## config.mk

```make
export PLATFORM = ihp-sg13g2
export DESIGN_NAME = row_shift_flat
export DESIGN_NICKNAME = d
export VERILOG_FILES = /design/src/rtl/aes_pkg.sv /design/src/rtl/row_shift_if.sv /design/src/rtl/row_shift_perm.sv /design/src/rtl/row_shift.sv /design/src/flat_wrapper.sv
export SDC_FILE = /design/constraint.sdc
export NUM_CORES = 1
export LEC_CHECK = 0
export ABC_AREA = 1
export BUFFER_PORTS_ARGS = -buffer_cell sg13g2_buf_1
export CAP_MARGIN = 20
export CORE_UTILIZATION = 45
export DETAILED_ROUTE_END_ITERATION = 10
export GPL_ROUTABILITY_DRIVEN = 1
export PLACE_DENSITY_LB_ADDON = 0.05
export SYNTH_ARGS = -nofsm -noshare
export SYNTH_HDL_FRONTEND = slang
export SYNTH_SLANG_ARGS = --single-unit
export TNS_END_PERCENT = 20
```

## constraint.sdc

```tcl
create_clock -name clk -period 1.61 [get_ports clk]
set_clock_uncertainty 0.05 [all_clocks]
set_input_delay 0 -clock clk [delete_from_list [all_inputs] [get_ports clk]]
set_output_delay 0 -clock clk [all_outputs]
set_load 0.05 [all_outputs]
```

## src/rtl/aes_pkg.sv

```systemverilog
// Shared AES package: state/byte types and the column-major byte index
// helper. SubBytes, ShiftRows and MixColumns all address the state through
// byte_idx().
package aes_pkg;

  typedef logic [127:0] state_t;
  typedef logic [7:0]   byte_t;

  localparam int NUM_ROWS = 4;
  localparam int NUM_COLS = 4;

  // s[r][c] lives in byte 4c+r; byte k occupies bits [127-8k -: 8].
  function automatic int byte_idx(input int r, input int c);
    return 4 * c + r;
  endfunction

endpackage

```

## src/rtl/row_shift_if.sv

```systemverilog
// row_shift bus: input state with valid/mode, registered result with valid.
//   master : drives in_valid/inv/aes_in, receives out_valid/row_shift_out
//   slave  : the row_shift stage itself
interface row_shift_if;
  import aes_pkg::*;

  logic   in_valid;
  logic   inv;
  state_t aes_in;
  logic   out_valid;
  state_t row_shift_out;

  modport master (output in_valid, inv, aes_in,
                  input  out_valid, row_shift_out);
  modport slave  (input  in_valid, inv, aes_in,
                  output out_valid, row_shift_out);
endinterface

```

## src/rtl/row_shift_perm.sv

```systemverilog
// Combinational (Inv)ShiftRows byte permutation.
//   state_in  : 128-bit input state
//   inv       : 0 = rotate row r left by r, 1 = rotate right by r
//   state_out : permuted state
// Pure wiring plus one 2:1 mux per byte; usable unregistered by wrappers.
module row_shift_perm
  import aes_pkg::*;
(
  input  state_t state_in,
  input  logic   inv,
  output state_t state_out
);

  for (genvar r = 0; r < NUM_ROWS; r++) begin : g_row
    for (genvar c = 0; c < NUM_COLS; c++) begin : g_col
      localparam int DST = byte_idx(r, c);
      localparam int FWD = byte_idx(r, (c + r) % NUM_COLS);
      // +NUM_COLS keeps the modulo operand non-negative
      localparam int INV = byte_idx(r, (c - r + NUM_COLS) % NUM_COLS);

      assign state_out[127-8*DST -: 8] = inv ? state_in[127-8*INV -: 8]
                                             : state_in[127-8*FWD -: 8];
    end
  end

endmodule

```

## src/rtl/row_shift.sv

```systemverilog
// AES ShiftRows / InvShiftRows stage with one-cycle registered latency.
//   clk, rst_n : clock, asynchronous active-low reset
//   bus        : row_shift_if slave (in_valid/inv/aes_in in,
//                out_valid/row_shift_out out)
// Output data holds its last value when no new state arrives.
module row_shift
  import aes_pkg::*;
(
  input logic        clk,
  input logic        rst_n,
  row_shift_if.slave bus
);

  state_t perm;
  state_t out_d, out_q;
  logic   vld_d, vld_q;

  row_shift_perm u_perm (
    .state_in  (bus.aes_in),
    .inv       (bus.inv),
    .state_out (perm)
  );

  always_comb begin
    out_d = out_q;
    vld_d = bus.in_valid;
    if (bus.in_valid) out_d = perm;
  end

  always_ff @(posedge clk or negedge rst_n) begin
    if (!rst_n) begin
      out_q <= '0;
      vld_q <= 1'b0;
    end else begin
      out_q <= out_d;
      vld_q <= vld_d;
    end
  end

  assign bus.out_valid     = vld_q;
  assign bus.row_shift_out = out_q;

endmodule

```

## src/flat_wrapper.sv

```systemverilog
// flat-port wrapper written by rule: the top's interface ports become plain ports
module row_shift_flat import aes_pkg::*;
  (clk, rst_n, bus_in_valid, bus_inv, bus_aes_in, bus_out_valid, bus_row_shift_out);
  row_shift_if bus_i ();
  input logic clk;
  input logic rst_n;
  input wire logic [$bits(bus_i.in_valid)-1:0] bus_in_valid;
  input wire logic [$bits(bus_i.inv)-1:0] bus_inv;
  input wire logic [$bits(bus_i.aes_in)-1:0] bus_aes_in;
  output wire logic [$bits(bus_i.out_valid)-1:0] bus_out_valid;
  output wire logic [$bits(bus_i.row_shift_out)-1:0] bus_row_shift_out;
  assign bus_i.in_valid = bus_in_valid;
  assign bus_i.inv = bus_inv;
  assign bus_i.aes_in = bus_aes_in;
  assign bus_out_valid = bus_i.out_valid;
  assign bus_row_shift_out = bus_i.row_shift_out;
  row_shift u_core (.clk(clk), .rst_n(rst_n), .bus(bus_i));
endmodule
```

## ihp-sg13g2_excerpts/config.mk

```make
# From ihp-sg13g2/config.mk (excerpt)
# The design's config.mk overrides what is set with ?=.
export DONT_USE_CELLS += \
sg13g2_lgcp_1 \
sg13g2_sighold \
sg13g2_slgcp_1 \
sg13g2_dfrbp_2
export IO_PLACER_V ?= Metal2
export IO_PLACER_H ?= Metal3
export MIN_ROUTING_LAYER    ?= Metal2
export MAX_ROUTING_LAYER    ?= Metal5
```

## ihp-sg13g2_excerpts/tech.lef

```lef
# From ihp-sg13g2/lef/sg13g2_tech.lef (excerpt)
LAYER Metal2
  TYPE ROUTING ;
  DIRECTION VERTICAL ;
  PITCH 0.48 ;
  WIDTH 0.20 ;
END Metal2
LAYER Metal3
  TYPE ROUTING ;
  DIRECTION HORIZONTAL ;
  PITCH 0.42 ;
  WIDTH 0.20 ;
END Metal3
LAYER Metal4
  TYPE ROUTING ;
  DIRECTION VERTICAL ;
  PITCH 0.48 ;
  WIDTH 0.20 ;
END Metal4
LAYER Metal5
  TYPE ROUTING ;
  DIRECTION HORIZONTAL ;
  PITCH 0.42 ;
  WIDTH 0.20 ;
END Metal5
# From ihp-sg13g2/lef/sg13g2_stdcell.lef (excerpt)
SITE CoreSite
  CLASS CORE ;
  SIZE 0.48 BY 3.78 ;
END CoreSite
```

## ihp-sg13g2_excerpts/setRC.tcl

```tcl
# From ihp-sg13g2/setRC.tcl (excerpt)
# Resistance in kohm and capacitance in pF, per um of wire. Final timing uses extracted values instead.
set_layer_rc -layer Metal2 -resistance 2.53519E-03 -capacitance 1.69121E-04
set_layer_rc -layer Metal3 -resistance 1.54329E-03 -capacitance 1.82832E-04
set_layer_rc -layer Metal4 -resistance 6.31424E-04 -capacitance 1.66454E-04
set_layer_rc -layer Metal5 -resistance 6.84051E-04 -capacitance 8.57431E-05
set_wire_rc -signal -resistance 2.07259E-03 -capacitance 1.73072E-04
set_wire_rc -clock -resistance 2.48603E-03 -capacitance 1.44812E-04
```

## ihp-sg13g2_excerpts/cells.lib

```liberty
/* An excerpt, not the whole library; the values are those that the flow read. Cells: for some kinds
   of gate, the type with the most total area after synthesis (run 1). It also covers part of the
   worst setup path after synthesis (run 1). Some of that path's arcs have their delay table, with
   only the index points near the path's slews and loads. Everything else is left out. */
/* ihp-sg13g2/lib/sg13g2_stdcell_typ_1p20V_25C.lib */
library (sg13g2_stdcell_typ_1p20V_25C) {
  delay_model : table_lookup;
  capacitive_load_unit (1,pf);
  leakage_power_unit : "1pW";
  time_unit : "1ns";
  voltage_unit : "1V";
  nom_temperature : 25;
  nom_voltage : 1.2;
  operating_conditions (sg13g2_stdcell_typ_1p20V_25C) {
    process : 1;
    temperature : 25;
    voltage : 1.2;
  }
  lu_table_template (TIMING_DELAY_7x7ds1) {
    variable_1 : input_net_transition;
    variable_2 : total_output_net_capacitance;
  }
  cell (sg13g2_buf_16) {
    area : 45.36;
    cell_leakage_power : 1385.39;
    pin (X) {
      direction : "output";
      function : "A";
      max_capacitance : 4.8;
    }
    pin (A) {
      direction : "input";
      capacitance : 0.0170499;
    }
  }
  cell (sg13g2_dfrbpq_1) {
    area : 48.9888;
    cell_leakage_power : 510.516;
    pin (Q) {
      direction : "output";
      function : "IQ";
      max_capacitance : 0.3;
      timing () {
        related_pin : "CLK";
        timing_sense : non_unate;
        timing_type : rising_edge;
        cell_rise (TIMING_DELAY_7x7ds1) {
          index_1 ("0.0186, 0.0966");
          index_2 ("0.0234, 0.039, 0.0648, 0.108");
          values ( \
            "0.221556, 0.264872, 0.336742, 0.456284", \
            "0.259702, 0.303134, 0.374646, 0.494267" \
          );
        }
      }
    }
    pin (CLK) {
      direction : "input";
      capacitance : 0.00276968;
    }
    pin (D) {
      direction : "input";
      capacitance : 0.00141962;
    }
    pin (RESET_B) {
      direction : "input";
      capacitance : 0.00508666;
    }
    ff (IQ,IQN) {
      clear : "RESET_B'";
      clocked_on : "CLK";
      next_state : "D";
    }
  }
  cell (sg13g2_mux2_1) {
    area : 18.144;
    cell_leakage_power : 246.339;
    pin (X) {
      direction : "output";
      function : "(!S*A0)+(S*A1)";
      max_capacitance : 0.3;
    }
    pin (A0) {
      direction : "input";
      capacitance : 0.00278055;
    }
    pin (A1) {
      direction : "input";
      capacitance : 0.00288461;
    }
    pin (S) {
      direction : "input";
      capacitance : 0.00505031;
    }
  }
  cell (sg13g2_mux2_2) {
    area : 19.9584;
    pin (X) {
      direction : "output";
      function : "(!S*A0)+(S*A1)";
      max_capacitance : 0.6;
      timing () {
        related_pin : "A0";
        timing_sense : positive_unate;
        timing_type : combinational;
        cell_rise (TIMING_DELAY_7x7ds1) {
          index_1 ("0.174, 0.3294");
          index_2 ("0.001, 0.0468");
          values ( \
            "0.155061, 0.234901", \
            "0.194989, 0.278658" \
          );
        }
      }
    }
    pin (A0) {
      direction : "input";
      capacitance : 0.00277208;
    }
    pin (A1) {
      direction : "input";
      capacitance : 0.00287527;
    }
    pin (S) {
      direction : "input";
      capacitance : 0.00504218;
    }
  }
  cell (sg13g2_nand2_2) {
    area : 10.8864;
    cell_leakage_power : 160.595;
    pin (Y) {
      direction : "output";
      function : "!(A*B)";
      max_capacitance : 0.6;
    }
    pin (A) {
      direction : "input";
      capacitance : 0.00559162;
    }
    pin (B) {
      direction : "input";
      capacitance : 0.00571313;
    }
  }
  cell (sg13g2_nor2b_2) {
    area : 12.7008;
    cell_leakage_power : 219.031;
    pin (Y) {
      direction : "output";
      function : "!(A+!B_N)";
      max_capacitance : 0.6;
    }
    pin (A) {
      direction : "input";
      capacitance : 0.00567165;
    }
    pin (B_N) {
      direction : "input";
      capacitance : 0.00268047;
    }
  }
}
```

# [Yosys cells after proc, flatten, opt, wreduce, memory -nomap -nowiden]
# Cells that the tools add are included.
[word_totals] memories=0 latch_bits=0 romBits=0 inputBits=132 out_inout_bits=129 ff_bits=129 wordCells=10 ramBits=0
[op_classes] shift=0 mul=0 reduce_logical=0 div=0 n_addsub=0 n_eq_ne=0 n_bitwise=0 order_cmp=0 muxes=8
[op_table] cell="$mux 8" count=8

# [Depth between registers and ports, before layout]
# Gate-level depths: netlist (run 1).
[logic_depth] depth_word=1 mapped_depth=6 mapped_depth_nobuf=4

# [Cells and area by module]
# From an unflattened synthesis (run 1), not the netlist that was laid out.
[unflattened] cells_unflattened=813 hier_area_um2=13089.1
[by_module_without_submodules] mod="row_shift" seq_area_each_um2=6319.6 instances=1 cells_each=543 area_each_um2=10891.8
[by_module_without_submodules] mod="row_shift_perm" seq_area_each_um2=0.0 instances=1 cells_each=270 area_each_um2=2197.2

# [Least setup slack after synthesis (run 1)]
# No wires, ideal clock.
[synth_path] path_kind="reg-to-reg" start="register, netlist name u_core.bus.row_shift_out[120]" end="register u_core.out_q[120], in the netlist u_core.bus.row_shift_out[120]" path_stages_with_launch=2 synth_period_minus_slack_ns=0.631 n_path_buf=0 t_arrival_ns=0.462 setup_ns=0.119 t_required_ns=1.441 slack_ns=0.979 path_cell_list="dfrbpq_1 mux2_2"
[synth_lines] element="end signal: assignment" line_no="row_shift.sv:35" rtl="out_q <= out_d;"
[synth_lines] element="end: declaration" line_no="row_shift.sv:15" rtl="state_t out_d, out_q;"

# [Worst setup path after layout (run 1)]
[layout_path] start="input port bus_inv" end="register u_core.out_q[4], in the netlist u_core.bus.row_shift_out[4]"
[layout_between] elab_chain_len=1
[layout_rtl] element="start: declaration" line_no="flat_wrapper.sv:8" rtl="input wire logic [$bits(bus_i.inv)-1:0] bus_inv;"
[layout_rtl] element="$mux 8" line_no="row_shift_perm.sv:21" rtl="assign state_out[127-8*DST -: 8] = inv ? state_in[127-8*INV -: 8]"
# Every way passes these cells.
# A chain may end at the register's enable or synchronous reset.

# [Use of the excerpt's cells after synthesis (run 1)]
[synth_cells_by_type] cell="dfrbpq_1" count=129 total_area_um2=6319.6
[synth_cells_by_type] cell="nand2_2" count=112 total_area_um2=1219.3
[synth_cells_by_type] cell="mux2_1" count=60 total_area_um2=1088.6
[synth_cells_by_type] cell="nor2b_2" count=56 total_area_um2=711.2
[synth_cells_by_type] cell="buf_16" count=12 total_area_um2=544.3
[synth_cells_by_type] cell="mux2_2" count=4 total_area_um2=79.8
[synth_cells_by_type] cell="types not in the excerpt (8)" count=240 total_area_um2=2097.4
[synth_cells_by_type] cell="all cells" count=613 total_area_um2=12060.3

# [Worst setup path after synthesis (run 1), arc by arc]
# No wires, ideal clock.
[synth_path_start] path_kind="reg-to-reg" launch_clk_at_ns=0.0000
[synth_arcs] cell="dfrbpq_1" arc="CLK->Q" edges="rise->rise" input_slew_ns=0.0000 fanout=2 load_cap_pF=0.0528 cell_delay_ns=0.2943 out_arrival_ns=0.2943
[synth_arcs] cell="mux2_2" arc="A0->X" edges="rise->rise" input_slew_ns=0.2210 fanout=1 load_cap_pF=0.0014 cell_delay_ns=0.1678 out_arrival_ns=0.4621
[synth_capture] t_arrival_ns=0.4621 t_required_ns=1.4410 slack_ns=0.9789

==> results of run 1 <==
==> layer usage <==
metal / vias to the layer above / share of wire (%) / global-route usage, %
Metal1: 3062 / - / -
Metal2: 2602 / 55 / 25.8
Metal3: 70 / 44 / 15.9
Metal4: 2 / 1.4 / 0.0898
Metal5: - / 0.046 / 0
==> cells in the final DEF, fill, tap and decap left out, drive strengths merged <==
cell type,netlist,final
buf,35,393
dlygate4sd3,0,163
inv,1,2
nor2b,64,64
mux2,64,64
dfrbpq,129,129
nor2,64,64
nand2b,64,64
nand2,192,192
==> timing repair <==
item                                    CTS  global route
hold endpoints to repair                132             0
hold buffers                            163             0
endpoints found under the setup margin    0             0
setup buffers                             0             0
==> state kept, by name, indices dropped and copies added, names as in the netlist <==
name	cells
u_core.bus.row_shift_out	128
u_core.bus.out_valid	1
==> power groups by stage <==
stage / clock (mW) / combinational [mW] / sequential (mW)
after CTS: 4.17 / 1.68 / 4.76
after floorplan: 0 / 0.529 / 5.29
after global routing: 4.34 / 1.78 / 4.78
after global placement: 0 / 1.40 / 4.77
final: 4.16 / 1.68 / 4.76
after detailed placement: 0 / 1.42 / 4.78
==> final cells by class <==
type                       count  area [um^2]
inverter                       1         10.9
sequential                   129         6320
clock buffer                  49         1500
fill                        1170         8070
multi-input combinational    448         4800
timing repair buffer         507         5200
clock inverter                 1         5.44
==> worst max-delay path by stage <==
stage / start / to / cells past startpoint
after floorplan: u_core.bus.row_shift_out[120] / u_core.bus.row_shift_out[120] / 1
after global placement: bus_in_valid / u_core.bus.row_shift_out[39] / 6
after detailed placement: bus_in_valid / u_core.bus.row_shift_out[89] / 5
after CTS: bus_inv / u_core.bus.row_shift_out[4] / 10
after global routing: bus_inv / u_core.bus.row_shift_out[4] / 10
final: bus_inv / u_core.bus.row_shift_out[4] / 10
==> cells by family (layout without fill, tap and decap cells) <==
group / Yosys count / in the layout / share of synthesized area (%)
simple gates: 384 / 384 / 30.1
flops: 129 / 129 / 52.4
mux: 64 / 64 / 9.69
buf+inv: 36 / 558 / 7.82
==> per-stage QoR <==
step                utilization [%]  hold slack (ns)  cells  worst slack [ns]
floorplan                         -          -0.0178    613             0.979
global placement               52.7            0.140    921             0.589
detailed placement             52.8            0.140    922             0.518
CTS                            68.9           0.0490   1135             0.253
global route                   68.9           0.0744   1135             0.134
finish                         68.9           0.0424   1135             0.239
==> worst max-delay path: cells and delay by family <==
| family | cells | cell delay (ns) |
|---|---|---|
| buffers and inverters | 6 | 1.35 |
| and+or+nand+nor | 4 | 0.21 |
==> results.cfg, run 1 <==
[worst_hold_path]
hold_path_class = in -> reg
min_to = u_core.bus.row_shift_out[37]
hold_depth = 5
hp-start = bus_inv

[run_status]
violations = fanout limit
status = finished, violations left

[route]
drt_iter0_markers = 190
dr.pass1.iters = 4
vias_per_cell = 5.05
routedLengthmetal2_um = 16700
vias = 5736
postRouteAntennaNets = 0
routedWlPerCell_um = 26.9
wl_metal4_um = 440
drc = 0
metal3_length_um = 13300
finalWirelength_um = 30500

[clock_network]
tritoncts = built
clk_path_buf_depth = 3
cts_sinks = 129
insertion_delay_ns = 0.36
cts_made_buffers = 49
cts_max_level = 5
cts_root_buf = buf_8
clk_pin_slew_ns = 0.03
cts.repair.resized = 0

[sta]
drv_slew = 0
fin_crit_sh_pct = 85.2
drv_fanout = 1
hold_viol = 0
max_slew.worst_pin.slew_ns = 0.263
finalSetupTns_ns = 0
grt_setup_unrepaired = false
slew_headroom_pct = 89.5
max_clock_freq_ghz = 0.729
setup_viol = 0
finalCriticalPeriod_ns = 1.37

[grt]
antenna_found_initial = 0
grt_pass1_vias = 6345
grt_start_max_net_pins = 17
grt_util_all_layers_pct = 10.2
gr-total-overflow = 0
grt_first_pass_wirelength_um = 45500

[critical_path]
slowest_delay_ns = 0.39
required_ns = 1.80
path_cells = buf_1 > buf_1 > buf_1 > buf_1 > nor2_1 > nor2b_1 > nand2_1 > dlygate4sd3_1 > nand2_1 > dlygate4sd3_1
endpoint_kind = flop
rr_worst_depth = 3
worstSetupStartpointType = input port
crit_type = in -> reg
reg2reg_from = u_core.bus.row_shift_out[4]
rrSetupSlack_ns = 0.80
cp_max_fo = 8
cp_common_cell = buf_1
crit_arrival_ns = 1.57
crit_slowest_cell = dlygate4sd3_1
rr_endpoint = u_core.bus.row_shift_out[4]

[finish]
drive_above_1_share_pct = 20.4
fin_nets = 1268
areaGrowthSynthToFinish_pct = 47.9
fin_area_mm2 = 0.0178
n_antenna_cell = 0

[logic_synthesis]
synth_top_cell_area_share_pct = 52.4
ys_seq_elements = 129
synth_ff_type = dfrbpq_1
syn_inst = 613
synth_top_cell_by_area = dfrbpq_1
synthTopCellsByArea = dfrbpq_1 52%, nand2_2 10%, mux2_1 9.0%, nor2b_2 5.9%, nand2_1 4.8%
synth_common_cells = 129 x dfrbpq_1, 112 x nand2_2, 80 x nand2_1
syn-num-nets = 745
syn_avg_cell_area_um2 = 19.7
ys_seq_area_share_pct = 52.4
yosysMostFrequentCell = dfrbpq_1
netlist_area_mm2 = 0.0121
synth.distinct_cells = 14
yosys_warnings = 1

[job]
cap_violations = 0

[pwr]
pwr-share-comb_pct = 15.8
sw_frac_of_total_pct = 22.1
finalPower_mw = 10.6
peakVddDrop_mv = 9.78
power_switching_mw = 2.34
p_leak_nw = 683
power_frac_seq_pct = 44.9
power_density_mw_per_mm2 = 594
intPower_mw = 8.26
pwr-share-clk_pct = 39.2

[die]
start_util_pct = 46.5
taps = 0
die_area_mm2 = 0.0395
core_mm2 = 0.0259
die_w_um = 199
num_rows = 42
pin_count = 261
die_y_um = 199

[placed_design]
post_dp_cell_area_mm2 = 0.0137
routabilityCongestion = 0.560
io_buffers = 260
dp_hpwl_um = 22000
Note: power is estimated with default switching activity, not from simulation.
==> run 2: changes to the inputs <==
--- a/config.mk
+++ b/config.mk
@@ -5,7 +5,7 @@
 export SDC_FILE = /design/constraint.sdc
 export NUM_CORES = 1
 export LEC_CHECK = 0
-export ABC_AREA = 1
+export ABC_AREA = 0
 export BUFFER_PORTS_ARGS = -buffer_cell sg13g2_buf_1
 export CAP_MARGIN = 20
 export CORE_UTILIZATION = 45
==> results.cfg, run 2 <==
[sta]
slew_headroom_pct = 89.8
hold_viol = 0
fin_crit_sh_pct = 68.4
max_slew.worst_pin.slew_ns = 0.257
drv_fanout = 1
max_clock_freq_ghz = 0.908
finalSetupTns_ns = 0
finalCriticalPeriod_ns = 1.10
finalWorstSetupSlack_ns = 0.508
drv_slew = 0
setup_viol = 0
grt_setup_unrepaired = false

[critical_path]
crit_slowest_cell = dlygate4sd3_1
crit_type = in -> reg
rr_worst_depth = 1
slowest_delay_ns = 0.39
worstSetupStartpointType = input port
required_ns = 1.81
critical_path_cell_count = 6
critical_path.startpoint = bus_inv
cp_max_fo = 8
path_buf_inv = 4
path_cells = buf_1 > buf_1 > buf_2 > mux2_1 > dlygate4sd3_1 > mux2_1
crit_arrival_ns = 1.30
reg2reg_from = u_core.bus.row_shift_out[25]
cp_top_family = buffers and inverters
endpoint_kind = flop

[placed_design]
post_dp_cell_area_mm2 = 0.0122
dp_hpwl_um = 18800
routabilityCongestion = 0.622
io_buffers = 260
dp.cells = 643
pre_cts_ws_ns = 0.488

[pwr]
peakVddDrop_mv = 11.2
p_leak_nw = 600
power_density_mw_per_mm2 = 646

[logic_synthesis]
synth-compound-area-share_pct = 0
synth.distinct_cells = 5
synth_common_cells = 188 x mux2_1, 129 x dfrbpq_1, 14 x buf_8
ys_seq_elements = 129
yosys_warnings = 1
synth_ff_type = dfrbpq_1
netlist_area_mm2 = 0.0105
syn-num-nets = 475
synth_comb_area_leader = multiplexers
ys_seq_area_share_pct = 60.2
yosysMostFrequentCell = mux2_1
synthXorXnorAreaFrac_pct = 0
muxShareOfSynthArea_pct = 33.2
synth-simple-area-share_pct = 0
synth_top_cell_area_share_pct = 60.2
syn_avg_cell_area_um2 = 30.6
syn_inst = 343
synthTopCellsByArea = dfrbpq_1 60%, mux2_1 32%, buf_16 3.5%, buf_8 3.1%, mux2_2 0.76%
synth_top_cell_by_area = dfrbpq_1

[clock_network]
post-cts-setup-buffers = 0
tritoncts = built
cts_max_level = 5
cts_sinks = 129
clk_path_buf_depth = 3
insertion_delay_ns = 0.37
cts_root_buf = buf_8
cts_made_buffers = 49
clk_pin_slew_ns = 0.02

[die]
die_y_um = 188
die_w_um = 188
pin_count = 261
start_util_pct = 45.7
taps = 0
die_area_mm2 = 0.0353
core_mm2 = 0.0230
num_rows = 40

[route]
routedWlPerCell_um = 31.0
drc = 0
vias_per_cell = 5.39
dr.pass1.iters = 4
finalWirelength_um = 26400
vias = 4601
postRouteAntennaNets = 0
drt_iter0_markers = 154

[grt]
grt_first_pass_wirelength_um = 38400
grt_util_all_layers_pct = 9.76
grt_pass1_vias = 5012
gr-total-overflow = 0
antenna_found_initial = 0
grt_start_max_net_pins = 17

[worst_hold_path]
hold_depth = 3
hold_path_class = in -> reg
hp-start = bus_inv

[finish]
fin_area_mm2 = 0.0163
areaGrowthSynthToFinish_pct = 55.1
post-route-util_pct = 70.8
largest_register_ffs = 128
layout_common_cells = 312 x buf_1, 188 x mux2_1, 160 x dlygate4sd3_1, 129 x dfrbpq_1, 33 x buf_8
fin_cells = 853
drive_above_1_share_pct = 7.39
fin_nets = 986
final_common_cell = buf_1
n_antenna_cell = 0

[run_status]
violations = fanout limit
status = finished, violations left

[job]
cap_violations = 0
==> run 2: changes by cell type after synthesis, sizes merged, moves of 13 or more <==
cell	before	now
nand2	192	0
buf	35	22
nor2	64	0
mux2	64	192
nor2b	64	0
nand2b	64	0
==> run 2: path summary, 6_finish.rpt <==
path	slack (ns)	to
setup / recovery	0.51	u_core.bus.row_shift_out[35]
hold / removal	0.04	u_core.bus.row_shift_out[87]
setup reg to reg	1.12	u_core.bus.row_shift_out[25]
hold reg to reg	0.26	u_core.bus.row_shift_out[119]
max in group asynchronous	1.06	u_core.bus.row_shift_out[110]
min in group asynchronous	0.07	u_core.bus.row_shift_out[106]
==> run 2: power by group <==
| group | internal, mW | switching, mW |
|---|---|---|
| registers | 4.68 | 0.125 |
| logic | 0.688 | 0.949 |
| clock network | 2.94 | 1.15 |
==> run 2: cell type report <==
type / instances / area [um^2]
multi-input cells: 192 / 3490
clock buffers: 49 / 1500
repair buffers: 482 / 4970
clock inverters: 1 / 5.44
fillers: 923 / 6710
flip-flops and latches: 129 / 6320
==> run 2: tightest hold or removal path, delay by kind of cell <==
family                 cells  cell delay [ns]
multiplexers               2             0.24
buffers and inverters      1             0.15
==> run 2: logic make-up after synthesis <==
kind of cell           count (synthesis)
buffers and inverters                 22
multiplexers                         192
flip-flops                           129
==> run 2: through the flow <==
stage | hold slack (ns) | power, mW
floorplan | -0.0178 | 5.82
global placement | 0.138 | 6.19
detailed placement | 0.139 | 6.20
CTS | -0.114 | 10.5
global route | 0.0455 | 10.8
finish | 0.0351 | 10.5
==> run 2: what timing repair did <==
action	4_1_cts	5_1_grt
resized for setup	0	0
hold buffers	139	21
endpoints found under the hold margin	128	17
==> run 2: layer usage <==
layer,track usage (%),vias to the layer above,wire length [um]
Metal5,0,-,0
Metal1,-,2375,-
Metal4,0,0,543
Metal3,15.1,66,11500
Metal2,25.0,2160,14400
==> run 3: changes to the inputs <==
--- a/config.mk
+++ b/config.mk
@@ -5,7 +5,7 @@
 export SDC_FILE = /design/constraint.sdc
 export NUM_CORES = 1
 export LEC_CHECK = 0
-export ABC_AREA = 0
+export ABC_AREA = 1
 export BUFFER_PORTS_ARGS = -buffer_cell sg13g2_buf_1
 export CAP_MARGIN = 20
 export CORE_UTILIZATION = 45
==> constraint.sdc (replaced) <==
create_clock -name clk -period 1 [get_ports clk]
set_clock_uncertainty 0.05 [all_clocks]
set_input_delay 0 -clock clk [delete_from_list [all_inputs] [get_ports clk]]
set_output_delay 0 -clock clk [all_outputs]
set_load 0.05 [all_outputs]
==> results.cfg, run 3 (synthesis gave the netlist of run 1 again) <==
[run_status]
status = finished, violations left
violations = fanout limit

[critical_path]
slowest_delay_ns = 0.39
required_ns = 1.20
cp_top_family = buffers and inverters
crit_arrival_ns = 1.15
cp_max_fo = 8
endpoint_kind = flop
path_buf_inv = 5
path_cells = buf_1 > buf_8 > buf_2 > buf_1 > nor2_1 > nor2b_2 > nand2_2 > dlygate4sd3_1 > nand2_2
worstSetupStartpointType = input port
crit_type = in -> reg
crit_slowest_cell = dlygate4sd3_1

[route]
drt_iter0_markers = 316
dr.pass1.iters = 4
vias = 5944
vias_per_cell = 5.16
finalWirelength_um = 31100
metal3_length_um = 13200
wl_metal4_um = 727
drc = 0
postRouteAntennaNets = 0
routedWlPerCell_um = 27.0
routedLengthmetal2_um = 17200

[job]
cap_violations = 0

[sta]
finalCriticalPeriod_ns = 0.947
grt_setup_unrepaired = false
hold_viol = 0
setup_viol = 0
max_slew.worst_pin.slew_ns = 0.255
finalWorstSetupSlack_ns = 0.0532
slew_headroom_pct = 89.8
drv_slew = 0
finalSetupTns_ns = 0
fin_crit_sh_pct = 94.7
max_clock_freq_ghz = 1.06
drv_fanout = 1

[clock_network]
cts_sinks = 129
cts_root_buf = buf_8
insertion_delay_ns = 0.36
cts_made_buffers = 49
tritoncts = built
clk_path_buf_depth = 3
clk_pin_slew_ns = 0.02
post-cts-setup-buffers = 0
cts.repair.resized = 0
cts_max_level = 5
hold_buffers = 169

[finish]
final-seq-area_mm2 = 0.00632
final_common_cell = buf_1
n_fill_cell = 1111
drive_above_1_share_pct = 23.1
multi_input_area_mm2 = 0.00480
areaGrowthSynthToFinish_pct = 52.0
largest_register_ffs = 128
layout_common_cells = 312 x buf_1, 169 x dlygate4sd3_1, 129 x dfrbpq_1, 112 x nand2_2, 80 x nand2_1
n_antenna_cell = 0
fin_nets = 1286

[placed_design]
dp_hpwl_um = 21400
pre_cts_ws_ns = 0.0591
io_buffers = 260
routabilityCongestion = 0.560

[grt]
grt_first_pass_wirelength_um = 47000
grt_util_all_layers_pct = 10.4
antenna_found_initial = 0
grt_pass1_vias = 6398
grt_start_max_net_pins = 17
gr-total-overflow = 0

[pwr]
peakVddDrop_mv = 12.0
p_leak_nw = 672
power_density_mw_per_mm2 = 934

[die]
num_rows = 42
start_util_pct = 46.5
die_w_um = 199
die_area_mm2 = 0.0395
core_mm2 = 0.0259
die_y_um = 199
taps = 0
pin_count = 261

[worst_hold_path]
hold_path_class = in -> reg
## run 3: worst paths after layout
| check | from | end | slack [ns] | depth (start not counted) |
|---|---|---|---|---|
| max in group asynchronous | rst_n | u_core.bus.row_shift_out[107] | 0.28 | 5 |
| hold / removal | bus_in_valid | u_core.bus.row_shift_out[42] | 0.01 | 4 |
| min in group asynchronous | rst_n | u_core.bus.row_shift_out[22] | 0.26 | 3 |
| hold reg to reg | u_core.bus.row_shift_out[1] | u_core.bus.row_shift_out[1] | 0.24 | 2 |
| setup / recovery | bus_inv | u_core.bus.row_shift_out[82] | 0.05 | 9 |
| setup reg to reg | u_core.bus.row_shift_out[44] | u_core.bus.row_shift_out[44] | 0.16 | 2 |
## run 3: area by class of cell
class | count | area share, %
Clock inverter | 1 | 0.0297
Multi-Input combinational cell | 448 | 26.2
Timing Repair Buffer | 525 | 31.1
Inverter | 1 | 0.0594
Sequential cell | 129 | 34.5
Clock buffer | 49 | 8.20
## run 3: report_power, final
group / internal, mW / switching [mW]
combinational: 1.17 / 1.65
sequential: 7.48 / 0.187
clock: 4.73 / 1.91
## run 3: per-stage QoR
stage	std cells	hold slack (ns)	cell area, um^2	utilization, %	total power [mW]
global placement	933	0.141	14100	54.3	10.0
global route	1153	0.00770	18300	70.8	17.7
floorplan	613	-0.0178	12100	-	9.37
finish	1153	0.0148	18300	70.8	17.1
CTS	1153	0.00216	18300	70.8	17.1
detailed placement	934	0.142	14100	54.3	10.0
## run 3: routing by layer
layer	part of all wire, %	GRT usage, %
Metal2	55	26.7
Metal5	0	0
Metal4	2.3	0.325
Metal3	43	15.8
## run 3: tightest hold or removal path, cell delays in order
cell and delay, ns:
buf_1 0.09, buf_8 0.10, buf_8 0.09, mux2_1 0.09
